$ cat config.mk
export PLATFORM = ihp-sg13g2
export DESIGN_NAME = mem_stage
export DESIGN_NICKNAME = d
export VERILOG_FILES = /design/src/rtl/mem_stage.sv
export SDC_FILE = /design/constraint.sdc
export NUM_CORES = 1
export LEC_CHECK = 0
export BUFFER_PORTS_ARGS = -buffer_cell sg13g2_buf_4
export CAP_MARGIN = 25
export CORE_MARGIN = 25
export CORE_UTILIZATION = 32
export CTS_BUF_LIST = sg13g2_buf_4
export DETAILED_ROUTE_END_ITERATION = 10
export PLACE_DENSITY = 0.53
export REMOVE_ABC_BUFFERS = 1
export SKIP_LAST_GASP = 1
export SLEW_MARGIN = 10
export SYNTH_ARGS = -nofsm -noshare
export SYNTH_HDL_FRONTEND = slang
export SYNTH_SLANG_ARGS = --single-unit
$ cat constraint.sdc
create_clock -name clk -period 1 [get_ports clk]
set_input_delay 0.1 -clock clk [delete_from_list [all_inputs] [get_ports clk]]
set_output_delay 0.1 -clock clk [all_outputs]
set_load 0.02 [all_outputs]
$ cat src/rtl/mem_stage.sv
// MEM stage of the toy MIPS pipeline: lw/lb/lbu/sw/sb over a variable-latency req/ack
// data-memory port, with stall request, ack timeout and registered MEM/WB outputs.
module mem_stage #(
   parameter int ACK_TIMEOUT = 16
) (
   input  logic        clk,
   input  logic        rst_n,
   input  logic [5:0]  stall_i,
   input  logic [5:0]  op_i,
   input  logic [31:0] F_i,
   input  logic [31:0] B_i,
   input  logic        rw_en_i,
   input  logic [4:0]  rw_i,
   output logic        dmem_req_o,
   output logic        dmem_we_o,
   output logic [31:0] dmem_addr_o,
   output logic [31:0] dmem_wdata_o,
   output logic [3:0]  dmem_be_o,
   input  logic [31:0] dmem_rdata_i,
   input  logic        dmem_ack_i,
   output logic        stallreq_o,
   output logic        rw_en_o,
   output logic [4:0]  rw_o,
   output logic [31:0] wdata_o,
   output logic        addr_err_o,
   output logic        bus_err_o
);

   localparam logic [5:0] OP_LW  = 6'b100011;
   localparam logic [5:0] OP_LB  = 6'b100000;
   localparam logic [5:0] OP_LBU = 6'b100100;
   localparam logic [5:0] OP_SW  = 6'b101011;
   localparam logic [5:0] OP_SB  = 6'b101000;
   localparam int         CW     = $clog2(ACK_TIMEOUT + 1);

   typedef enum logic [1:0] {IDLE = 2'd0, REQ = 2'd1, HOLD = 2'd2} state_t;
   typedef enum logic [1:0] {LD_W = 2'd0, LD_B = 2'd1, LD_BU = 2'd2} ld_kind_t;

   state_t        state_q, state_d;
   ld_kind_t      ld_kind_q, ld_kind_d;
   logic [CW-1:0] cnt_q, cnt_d;
   logic          req_q, req_d, we_q, we_d;
   logic [31:0]   addr_q, addr_d, wdat_q, wdat_d;
   logic [3:0]    be_q, be_d;
   logic [1:0]    k_q, k_d;
   logic          is_load_q, is_load_d;
   logic [31:0]   ld_data_q, ld_data_d;
   logic          err_q, err_d;

   logic          wb_rw_en_q, wb_addr_err_q, wb_bus_err_q;
   logic [4:0]    wb_rw_q;
   logic [31:0]   wb_wdata_q;

   logic          is_lw, is_lb, is_lbu, is_sw, is_sb, is_load, is_mem, misalign;
   logic          wb_ready, wb_addr_err, wb_bus_err;
   logic [31:0]   wb_wdata;
   logic          unused_stall;

   assign unused_stall = ^stall_i[3:0];

   assign is_lw    = (op_i == OP_LW);
   assign is_lb    = (op_i == OP_LB);
   assign is_lbu   = (op_i == OP_LBU);
   assign is_sw    = (op_i == OP_SW);
   assign is_sb    = (op_i == OP_SB);
   assign is_load  = is_lw | is_lb | is_lbu;
   assign is_mem   = is_load | is_sw | is_sb;
   assign misalign = (is_lw | is_sw) & (F_i[1:0] != 2'b00);

   function automatic logic [31:0] fmt_load(input ld_kind_t kind, input logic [1:0] k,
                                            input logic [31:0] rdata);
      logic [7:0] b;
      case (k)
         2'd0:    b = rdata[7:0];
         2'd1:    b = rdata[15:8];
         2'd2:    b = rdata[23:16];
         default: b = rdata[31:24];
      endcase
      case (kind)
         LD_B:    fmt_load = {{24{b[7]}}, b};
         LD_BU:   fmt_load = {24'h000000, b};
         default: fmt_load = rdata;
      endcase
   endfunction

   always_ff @(posedge clk or negedge rst_n) begin
      if (!rst_n) begin
         state_q   <= IDLE;
         ld_kind_q <= LD_W;
         cnt_q     <= '0;
         req_q     <= 1'b0;
         we_q      <= 1'b0;
         addr_q    <= '0;
         wdat_q    <= '0;
         be_q      <= '0;
         k_q       <= '0;
         is_load_q <= 1'b0;
         ld_data_q <= '0;
         err_q     <= 1'b0;
      end else begin
         state_q   <= state_d;
         ld_kind_q <= ld_kind_d;
         cnt_q     <= cnt_d;
         req_q     <= req_d;
         we_q      <= we_d;
         addr_q    <= addr_d;
         wdat_q    <= wdat_d;
         be_q      <= be_d;
         k_q       <= k_d;
         is_load_q <= is_load_d;
         ld_data_q <= ld_data_d;
         err_q     <= err_d;
      end
   end

   always_comb begin
      state_d    = state_q;
      ld_kind_d  = ld_kind_q;
      cnt_d      = cnt_q;
      req_d      = req_q;
      we_d       = we_q;
      addr_d     = addr_q;
      wdat_d     = wdat_q;
      be_d       = be_q;
      k_d        = k_q;
      is_load_d  = is_load_q;
      ld_data_d  = ld_data_q;
      err_d      = err_q;
      stallreq_o = 1'b0;
      wb_ready   = 1'b0;
      case (state_q)
         IDLE: begin
            if (is_mem && !misalign) begin
               stallreq_o = 1'b1;
               state_d    = REQ;
               req_d      = 1'b1;
               we_d       = is_sw | is_sb;
               addr_d     = {F_i[31:2], 2'b00};
               be_d       = is_sb ? (4'b0001 << F_i[1:0]) : 4'hF;
               wdat_d     = is_sb ? {4{B_i[7:0]}} : B_i;
               k_d        = F_i[1:0];
               is_load_d  = is_load;
               ld_kind_d  = is_lb ? LD_B : (is_lbu ? LD_BU : LD_W);
               ld_data_d  = '0;
               cnt_d      = '0;
               err_d      = 1'b0;
            end else begin
               wb_ready = 1'b1;
            end
         end
         REQ: begin
            stallreq_o = 1'b1;
            // Ack is checked before expiry so a same-cycle ack completes without error.
            if (dmem_ack_i) begin
               ld_data_d = fmt_load(ld_kind_q, k_q, dmem_rdata_i);
               req_d     = 1'b0;
               state_d   = HOLD;
            end else if (cnt_q == CW'(ACK_TIMEOUT - 1)) begin
               req_d   = 1'b0;
               err_d   = 1'b1;
               state_d = HOLD;
            end else begin
               cnt_d = cnt_q + CW'(1);
            end
         end
         HOLD: begin
            wb_ready = 1'b1;
            if (!stall_i[4]) state_d = IDLE;
         end
         default: state_d = IDLE;
      endcase
   end

   assign wb_addr_err = (state_q == IDLE) & misalign;
   assign wb_bus_err  = (state_q == HOLD) & err_q;
   assign wb_wdata    = ((state_q == HOLD) && is_load_q) ? ld_data_q : F_i;

   // A result that is not ready yet enters WB as a bubble rather than a stale value.
   always_ff @(posedge clk or negedge rst_n) begin
      if (!rst_n) begin
         wb_rw_en_q    <= 1'b0;
         wb_rw_q       <= '0;
         wb_wdata_q    <= '0;
         wb_addr_err_q <= 1'b0;
         wb_bus_err_q  <= 1'b0;
      end else if (!(stall_i[4] && stall_i[5])) begin
         if (stall_i[4] || !wb_ready) begin
            wb_rw_en_q    <= 1'b0;
            wb_addr_err_q <= 1'b0;
            wb_bus_err_q  <= 1'b0;
         end else begin
            wb_rw_en_q    <= rw_en_i & ~wb_addr_err & ~wb_bus_err;
            wb_rw_q       <= rw_i;
            wb_wdata_q    <= wb_wdata;
            wb_addr_err_q <= wb_addr_err;
            wb_bus_err_q  <= wb_bus_err;
         end
      end
   end

   assign dmem_req_o   = req_q;
   assign dmem_we_o    = we_q;
   assign dmem_addr_o  = addr_q;
   assign dmem_wdata_o = wdat_q;
   assign dmem_be_o    = be_q;
   assign rw_en_o      = wb_rw_en_q;
   assign rw_o         = wb_rw_q;
   assign wdata_o      = wb_wdata_q;
   assign addr_err_o   = wb_addr_err_q;
   assign bus_err_o    = wb_bus_err_q;

endmodule

**Yosys cells after proc, flatten, opt, wreduce, memory -nomap -nowiden**

Cells that the tools add are included.

- Output and inout bits: 111
- Bits in registers: 153
- Word-level logic and storage cells: 104
- Input bits: 117

- Add/subtract/negate cells: 1
- Shift-type cells: 1
- Mux-type cells: 34
- Reductions and logical operators: 17
- Equal/unequal tests: 19
- Bitwise operators: 15

Operator list:

| cell | number |
|---|---|
| $mux 32 | 4 |
| $pmux 32 s2 | 2 |
| $eq 6x6->1 const B | 5 |
| $pmux 8 s3 | 1 |
| $mux 5 | 3 |
| $mux 2 | 6 |
| $ne 2x2->1 const B | 6 |
| $mux 1 | 11 |
| $pmux 5 s2 | 1 |
| $reduce_and 3->1 | 3 |
| $pmux 1 s2 | 4 |
| $reduce_and 4->1 | 2 |
| $eq 2x1->1 const B | 3 |
| $eq 2x2->1 const B | 3 |
| $or 1x1->1 | 6 |
| $pmux 2 s3 | 1 |
| $add 5x1->5 const B | 1 |
| $and 1x1->1 | 5 |
| $eq 5x4->1 const B | 1 |
| $logic_not 2->1 | 2 |
| $mux 4 | 1 |
| $not 1->1 | 4 |
| $reduce_and 2->1 | 2 |
| $reduce_bool 2->1 | 2 |
| other kinds (5) | 8 |

**Logic depth before layout (Yosys ltp)**

Gate-level depths: netlist of the first run.

- Depth in word-level cells: 12
- Mapped depth: 8
- Depth with buffers taken out: 5

**Least setup slack after synthesis of the first run**

Ideal clock, no wire load.

- Path type: input-to-reg
- From: in op_i[0]
- To: reg wdat_q[11] (netlist: dmem_wdata_o[11])
- Path buffers: 3
- Data required time: 0.878 ns
- Slack: -0.060 ns
- Arrival time: 0.938 ns
- Library setup time: 0.122 ns
- Cell stages on the path: 8
- Cells stage by stage: xnor2_1 -> a21oi_2 -> or4_1 -> buf_4 -> nor2_2 -> buf_8 -> buf_8 -> mux2_1

- Word-level cells in the longest chain between the ends: 7
- Elaborated cells on any way between the ends: 15
- Classes of those cells: 5 x eq/ne; 1 x mux; 6 x bitwise; 3 x reduce/logical

Ends and longest elaborated chain:

| what | RTL line | text |
|---|---|---|
| from (decl) | 9 | `input logic [5:0] op_i,` |
| $eq 6x6->1, on equally long branches | 61, 62 |  |
| $or 1x1->1 (2 in a row) | 66 | `assign is_load = is_lw \| is_lb \| is_lbu;` |
| $or 1x1->1 (2 in a row) | 67 | `assign is_mem = is_load \| is_sw \| is_sb;` |
| $logic_and 1x1->1 | 133 | `if (is_mem && !misalign) begin` |
| $reduce_and 2->1 (no source line) | n/a |  |
| to (signal assigned) | 107 | `wdat_q <= wdat_d;` |
| to (decl) | 43 | `logic [31:0] addr_q, addr_d, wdat_q, wdat_d;` |

Several ways; a longest one is shown, not always the timed one.
A chain may end at the register's enable or synchronous reset.

**Final worst setup path of the first run**

- From: reg state_q[1]
- To: reg addr_q[2] (netlist: dmem_addr_o[2])

- Word-level cells in the longest chain between the ends: 2

Ends and longest elaborated chain:

| what | RTL line | text |
|---|---|---|
| from (decl) | 39 | `state_t state_q, state_d;` |
| from (signal assigned) | 101 | `state_q <= state_d;` |
| $logic_not 2->1 | 131 | `case (state_q)` |
| $reduce_and 2->1 (no source line) | n/a |  |
| to (signal assigned) | 106 | `addr_q <= addr_d;` |
| to (decl) | 43 |  |

No other way between the ends.

==> results.toml, run 1 <==
[run_status]
status = "finished with violations"
violations = "fanout limit, setup timing"

[run]
max-cap-violations = 0

[floorplanning]
nWellTaps = 0
die_h_um = 253
rows = 53
die_area_mm2 = 0.0641
coreArea_mm2 = 0.0406
num_io_pins = 228
initial_core_util_pct = 32.5
die-width_um = 253

[finish]
n_antenna_cell = 0
drive_gt1_share_pct = 38.1
area_growth_pct = 61.0
nFillCells = 2134
utilization_pct = 52.4
nets = 1217
stdcell_count = 1105
finalInstanceArea_mm2 = 0.0213

[drt]
antenna_left = 0
wl_per_cell_um = 32.1
drtIter0Drc = 289
first_pass_iters = 4
drc = 0
drt-vias-per-instance = 5.67
drt-total-wl_mm = 35.5
vias = 6261

[power_and_ir_drop]
ir_drop_mv = 22.0
p_leak_nw = 1440
power.total_mw = 19.9
power_density_mw_per_mm2 = 935

[timing]
clock.fmax_mhz = 961
maxSlewHeadroom_pct = 90.5
fin_hold_ws_ns = 0.0591
clock_skew_ns = 0.0129
final_max_slew_viol_count = 0
fin_ws_ns = -0.0402
fin_crit_ns = 1.04
hold_viol = 0
setup_viol = 107
drv_fanout = 1
fin_crit_sh_pct = 104
tightestPinTransition_ns = 0.238
setup-tns-final_ns = -1.97
rsz0062_at_grt = "yes"

[placement]
dp.cells = 910
post_dp_cell_area_mm2 = 0.0173
dp_hpwl_mm = 27.8
gp_congestion = 0.588
port_buffers = 221
place_ws_ns = -0.281

[global_route]
grt_overflow = 0
grt_pass1_vias = 6898
grt_pass1_wl_mm = 52.3
grt_use_total_pct = 7.15
antenna_found_initial = 0
grt_max_degree = 17

[setup_path]
worst_setup_path_start_kind = "flop"
worstPathArrival_ns = 1.31
endpoint_kind = "flop"
crit_path_max_fanout = 8
r2r_cells = 6
critPathKind = "flop to flop"
cp_data_required_time_ns = 1.27

[clock_network]
clockRootBuffer = "buf_4"
cts_sinks = 153
h-tree-depth = 5
insertion_delay_ns = 0.39
cts_tree = "built"
clk_pin_slew_ns = 0.04
clock_path_buffers = 3
cts_made_buffers = 49

[synth]
synth_flop_cell = "dfrbpq_1"
syn_area_per_cell_um2 = 22.1
syn_area_mm2 = 0.0132
yosysSeqAreaShare_pct = 56.8
ys_ff_latch = 153
yosys_warnings = 1
synthesis.instances = 598
netlist-cell-type-count = 34

[worst_hold_path]
hp-class = "input port to asynchronous set/reset pin"
cell type report:
class	count	area, um^2	area share (%)
tie	2	14.5	0.0683
clock inverter	7	38.1	0.179
inverter	11	59.9	0.282
clock buffer	49	711	3.35
timing repair buffer	501	7820	36.8
sequential	153	7510	35.3
multi-input combinational	382	5100	24.0
critical path, stage by stage (launching register included):
cell      delay [ns]
dfrbpq_2        0.21
or2_1           0.11
or4_1           0.18
buf_8           0.11
buf_16          0.09
buf_16          0.08
mux2_1          0.13
synth_stat cells, types with 2 or more instances:
cell type / count / share of area (%)
or4_1: 3 / 0.33
nor2_2: 2 / 0.16
dfrbpq_1: 153 / 57
or2_1: 3 / 0.21
buf_1: 18 / 0.99
a21o_1: 2 / 0.19
and2_1: 4 / 0.27
nand2_1: 21 / 1.2
buf_2: 13 / 0.89
buf_16: 4 / 1.4
inv_1: 11 / 0.45
nor2b_1: 6 / 0.41
a22oi_1: 8 / 0.66
nand2b_1: 8 / 0.55
nor2_1: 18 / 0.99
nand4_1: 4 / 0.33
buf_4: 13 / 1.4
mux2_2: 7 / 1.1
nand3_1: 45 / 3.1
o21ai_1: 45 / 3.1
nor3_1: 3 / 0.21
mux2_1: 149 / 20
buf_8: 3 / 0.54
a21oi_1: 43 / 3.0
a221oi_1: 2 / 0.22
xnor2_1: 2 / 0.22
cell usage in the layout, fill, tap and decap left out, types with 14 or more instances in the layout:
master and instances:
nand2_1 17, dfrbpq_1 147, buf_4 277, buf_1 73, a21oi_1 25, a21oi_2 19
nor2_1 14, inv_1 18, nand3_1 45, mux2_1 149, buf_16 25, dlygate4sd3_1 108
buf_8 33, o21ai_1 45, buf_2 34
sequential cells by signal (all words and copies together) (netlist names):
name,cells
ld_kind_q,2
dmem_we_o,1
ld_data_q,32
state_q,2
k_q,2
dmem_wdata_o,32
rw_o,5
err_q,1
dmem_be_o,4
dmem_req_o,1
rw_en_o,1
cnt_q,5
addr_err_o,1
bus_err_o,1
wdata_o,32
is_load_q,1
dmem_addr_o,30
path summary, 6_finish.rpt:
| kind | from | to | slack (ns) |
|---|---|---|---|
| max in group asynchronous | rst_n | wdata_o[15] | 0.60 |
| worst max-delay path | state_q[1] | dmem_addr_o[2] | -0.04 |
| worst max register to register | state_q[1] | dmem_addr_o[2] | -0.04 |
| min in group clk | F_i[1] | k_q[1] | 0.06 |
| worst min register to register | ld_data_q[4] | ld_data_q[4] | 0.29 |
| worst min-delay path | rst_n | dmem_wdata_o[25] | 0.06 |
cells by family (layout without fill, tap and decap cells):
family | after synthesis | in the layout | share of synthesized area, %
and+or+nand+nor | 121 | 121 | 8.11
other | 1 | 2 | 0.0550
buffers and inverters | 62 | 568 | 5.68
AOI/OAI and AO/OA | 101 | 101 | 7.23
muxes | 157 | 157 | 21.8
xor gates and xnor gates | 3 | 3 | 0.330
DFF | 153 | 153 | 56.8
power breakdown:
part	internal, mW	switching, mW
sequential	10.5	0.678
clock	1.81	1.58
combinational	3.09	2.21
total	15.4	4.47
what timing repair did:
action	4_1_cts	5_1_grt
setup buffers	20	14
hold buffers	105	3
hold endpoints to repair	137	3
resized for setup	62	65
setup endpoints to repair	141	150
pin swaps	11	24
metal layers:
| layer | vias to the layer above | GRT usage, % | wire [um] | share of wire [%] |
|---|---|---|---|---|
| Metal1 | 3255 | - | - | - |
| Metal4 | 0 | 0 | 553 | 1.6 |
| Metal5 | - | 0 | 0 | 0 |
| Metal2 | 2922 | 16.3 | 17400 | 49 |
| Metal3 | 84 | 12.6 | 17500 | 49 |
No activity file was read; power rests on OpenSTA's default activity.
==> run 2, diff against run 1 <==
==> constraint.sdc (replaced) <==
create_clock -name clk -period 1 [get_ports clk]
set_input_delay 0.1 -clock clk [delete_from_list [all_inputs] [get_ports clk]]
set_output_delay 0.1 -clock clk [all_outputs]
set_load 0.005 [all_outputs]
==> results.toml, run 2 (synthesis results as in run 1) <==
[timing]
fin_crit_sh_pct = 104
fin_ws_ns = -0.0413
rsz0062_at_grt = "yes"
fin_crit_ns = 1.04
tightestPinTransition_ns = 0.234
clock.fmax_mhz = 960
setup-tns-final_ns = -2.03
clock_skew_ns = 0.0128
drv_fanout = 1
maxSlewHeadroom_pct = 90.7
setup_viol = 105
hold_viol = 0
final_max_slew_viol_count = 0

[clock_network]
clk_pin_slew_ns = 0.04
clockRootBuffer = "buf_4"
cts_made_buffers = 49
cts_tree = "built"
clock_path_buffers = 3
cts_sinks = 153
h-tree-depth = 5
insertion_delay_ns = 0.40

[drt]
drt-metal2-wl_mm = 17.6
drtIter0Drc = 251
wl_per_cell_um = 32.1
dr_wl_metal4_um = 324
vias = 6243
drt-vias-per-instance = 5.65
wl_metal3_mm = 17.5
first_pass_iters = 5
drt-total-wl_mm = 35.5
antenna_left = 0
drc = 0

[floorplanning]
nWellTaps = 0
num_io_pins = 228
rows = 53
coreArea_mm2 = 0.0406
die-width_um = 253
die_area_mm2 = 0.0641
initial_core_util_pct = 32.5
die_h_um = 253

[finish]
nFillCells = 2133
n_antenna_cell = 0
utilization_pct = 52.4
final_cell_mix = "buf_4, mux2_1, dfrbpq_1"
drive_gt1_share_pct = 38.6
nets = 1217
final_common_cell = "buf_4"
stdcell_count = 1105
area_growth_pct = 60.9

[setup_path]
worst_setup_path_start_kind = "flop"
cp_data_required_time_ns = 1.27
rr_startpoint = "state_q[1]"
regToRegSetupSlack_ns = -0.04
timing.rr.end = "rw_o[3]"
r2r_cells = 5
endpoint_kind = "flop"
critPathKind = "flop to flop"
worstPathArrival_ns = 1.31
crit_path_max_fanout = 8

[power_and_ir_drop]
p_leak_nw = 1440
power_density_mw_per_mm2 = 903
ir_drop_mv = 22.0
clkPwrFrac_pct = 17.7
p_seq_share_pct = 58.3
p_int_mw = 15.4
p_switching_mw = 3.79
switching_share_pct = 19.8
comb_power_share_pct = 24.0

[placement]
dp.cells = 910
dp_hpwl_mm = 27.8
port_buffers = 221
gp_congestion = 0.588

[global_route]
grt_use_total_pct = 7.15
grt_max_degree = 17
grt_pass1_vias = 6898
grt_overflow = 0
grt_pass1_wl_mm = 52.3
antenna_found_initial = 0

[run_status]
status = "finished with violations"
violations = "fanout limit, setup timing"

[run]
max-cap-violations = 0

[worst_hold_path]
hp-class = "input port to asynchronous set/reset pin"
-- run 2: cell count changes in the layout (fill, tap and decap cells not counted) --
cell     before  now
a21oi_1      25   24
a21oi_2      19   20
buf_1        73   69
buf_2        34   39
buf_4       277  278
buf_8        33   31
-- run 2: area by class of cell --
class / count / area [um^2] / area share [%]
Timing Repair Buffer: 501 / 7810 / 36.7
Inverter: 11 / 59.9 / 0.282
Sequential cell: 153 / 7510 / 35.3
Clock inverter: 7 / 38.1 / 0.179
Tie cell: 2 / 14.5 / 0.0683
Clock buffer: 49 / 711 / 3.35
Multi-Input combinational cell: 382 / 5110 / 24.0
-- run 2: how the worst max path moves through the flow --
stage | start | end | slack [ns] | cells after the start
2_1_floorplan | op_i[0] | dmem_we_o | -0.88 | 5
3_3_place_gp | F_i[1] | k_q[1] | -0.28 | 8
3_5_place_dp | F_i[1] | dmem_wdata_o[15] | -0.28 | 9
4_1_cts | state_q[1] | dmem_addr_o[15] | -0.07 | 6
5_1_grt | state_q[0] | wdata_o[15] | -0.08 | 7
6_report | state_q[1] | rw_o[3] | -0.04 | 5
-- run 2: timing repair --
action	in CTS	in global routing
setup buffers	20	14
resized for setup	61	69
pin swaps	11	25
hold endpoints to repair	137	3
hold buffers	105	3
cloned	0	0
setup endpoints to repair	141	150
-- run 2: stage by stage --
step	hold slack, ns	area [um^2]	setup slack (ns)	total power [mW]
after floorplan	0.181	12500	-0.876	12.5
after global placement	0.283	17300	-0.279	15.3
after detailed placement	0.282	17300	-0.281	15.3
after CTS	0.00161	20600	-0.0657	19.2
after global routing	0.0123	21200	-0.0847	20.1
final	0.0572	21200	-0.0413	19.2
-- run 2: critical path: stages (launching register included) --
cell and delay (ns):
dfrbpq_2 0.21, or4_1 0.24, and2_2 0.15, buf_16 0.10, buf_16 0.08, mux2_2 0.14
-- run 2: layer usage --
layer,vias to the layer above,GRT usage [%],share of wire (%)
Metal5,-,0,0
Metal1,3254,-,-
Metal3,67,12.6,49
Metal4,0,0,0.91
Metal2,2922,16.3,50
-- run 2: power groups by stage --
stage	Combinational, mW	Sequential, mW	Clock [mW]
final	4.60	11.2	3.39
after CTS	4.52	11.2	3.49
after detailed placement	4.06	11.3	0
after global placement	4.01	11.2	0
after global routing	4.98	11.3	3.78
after floorplan	1.39	11.1	0
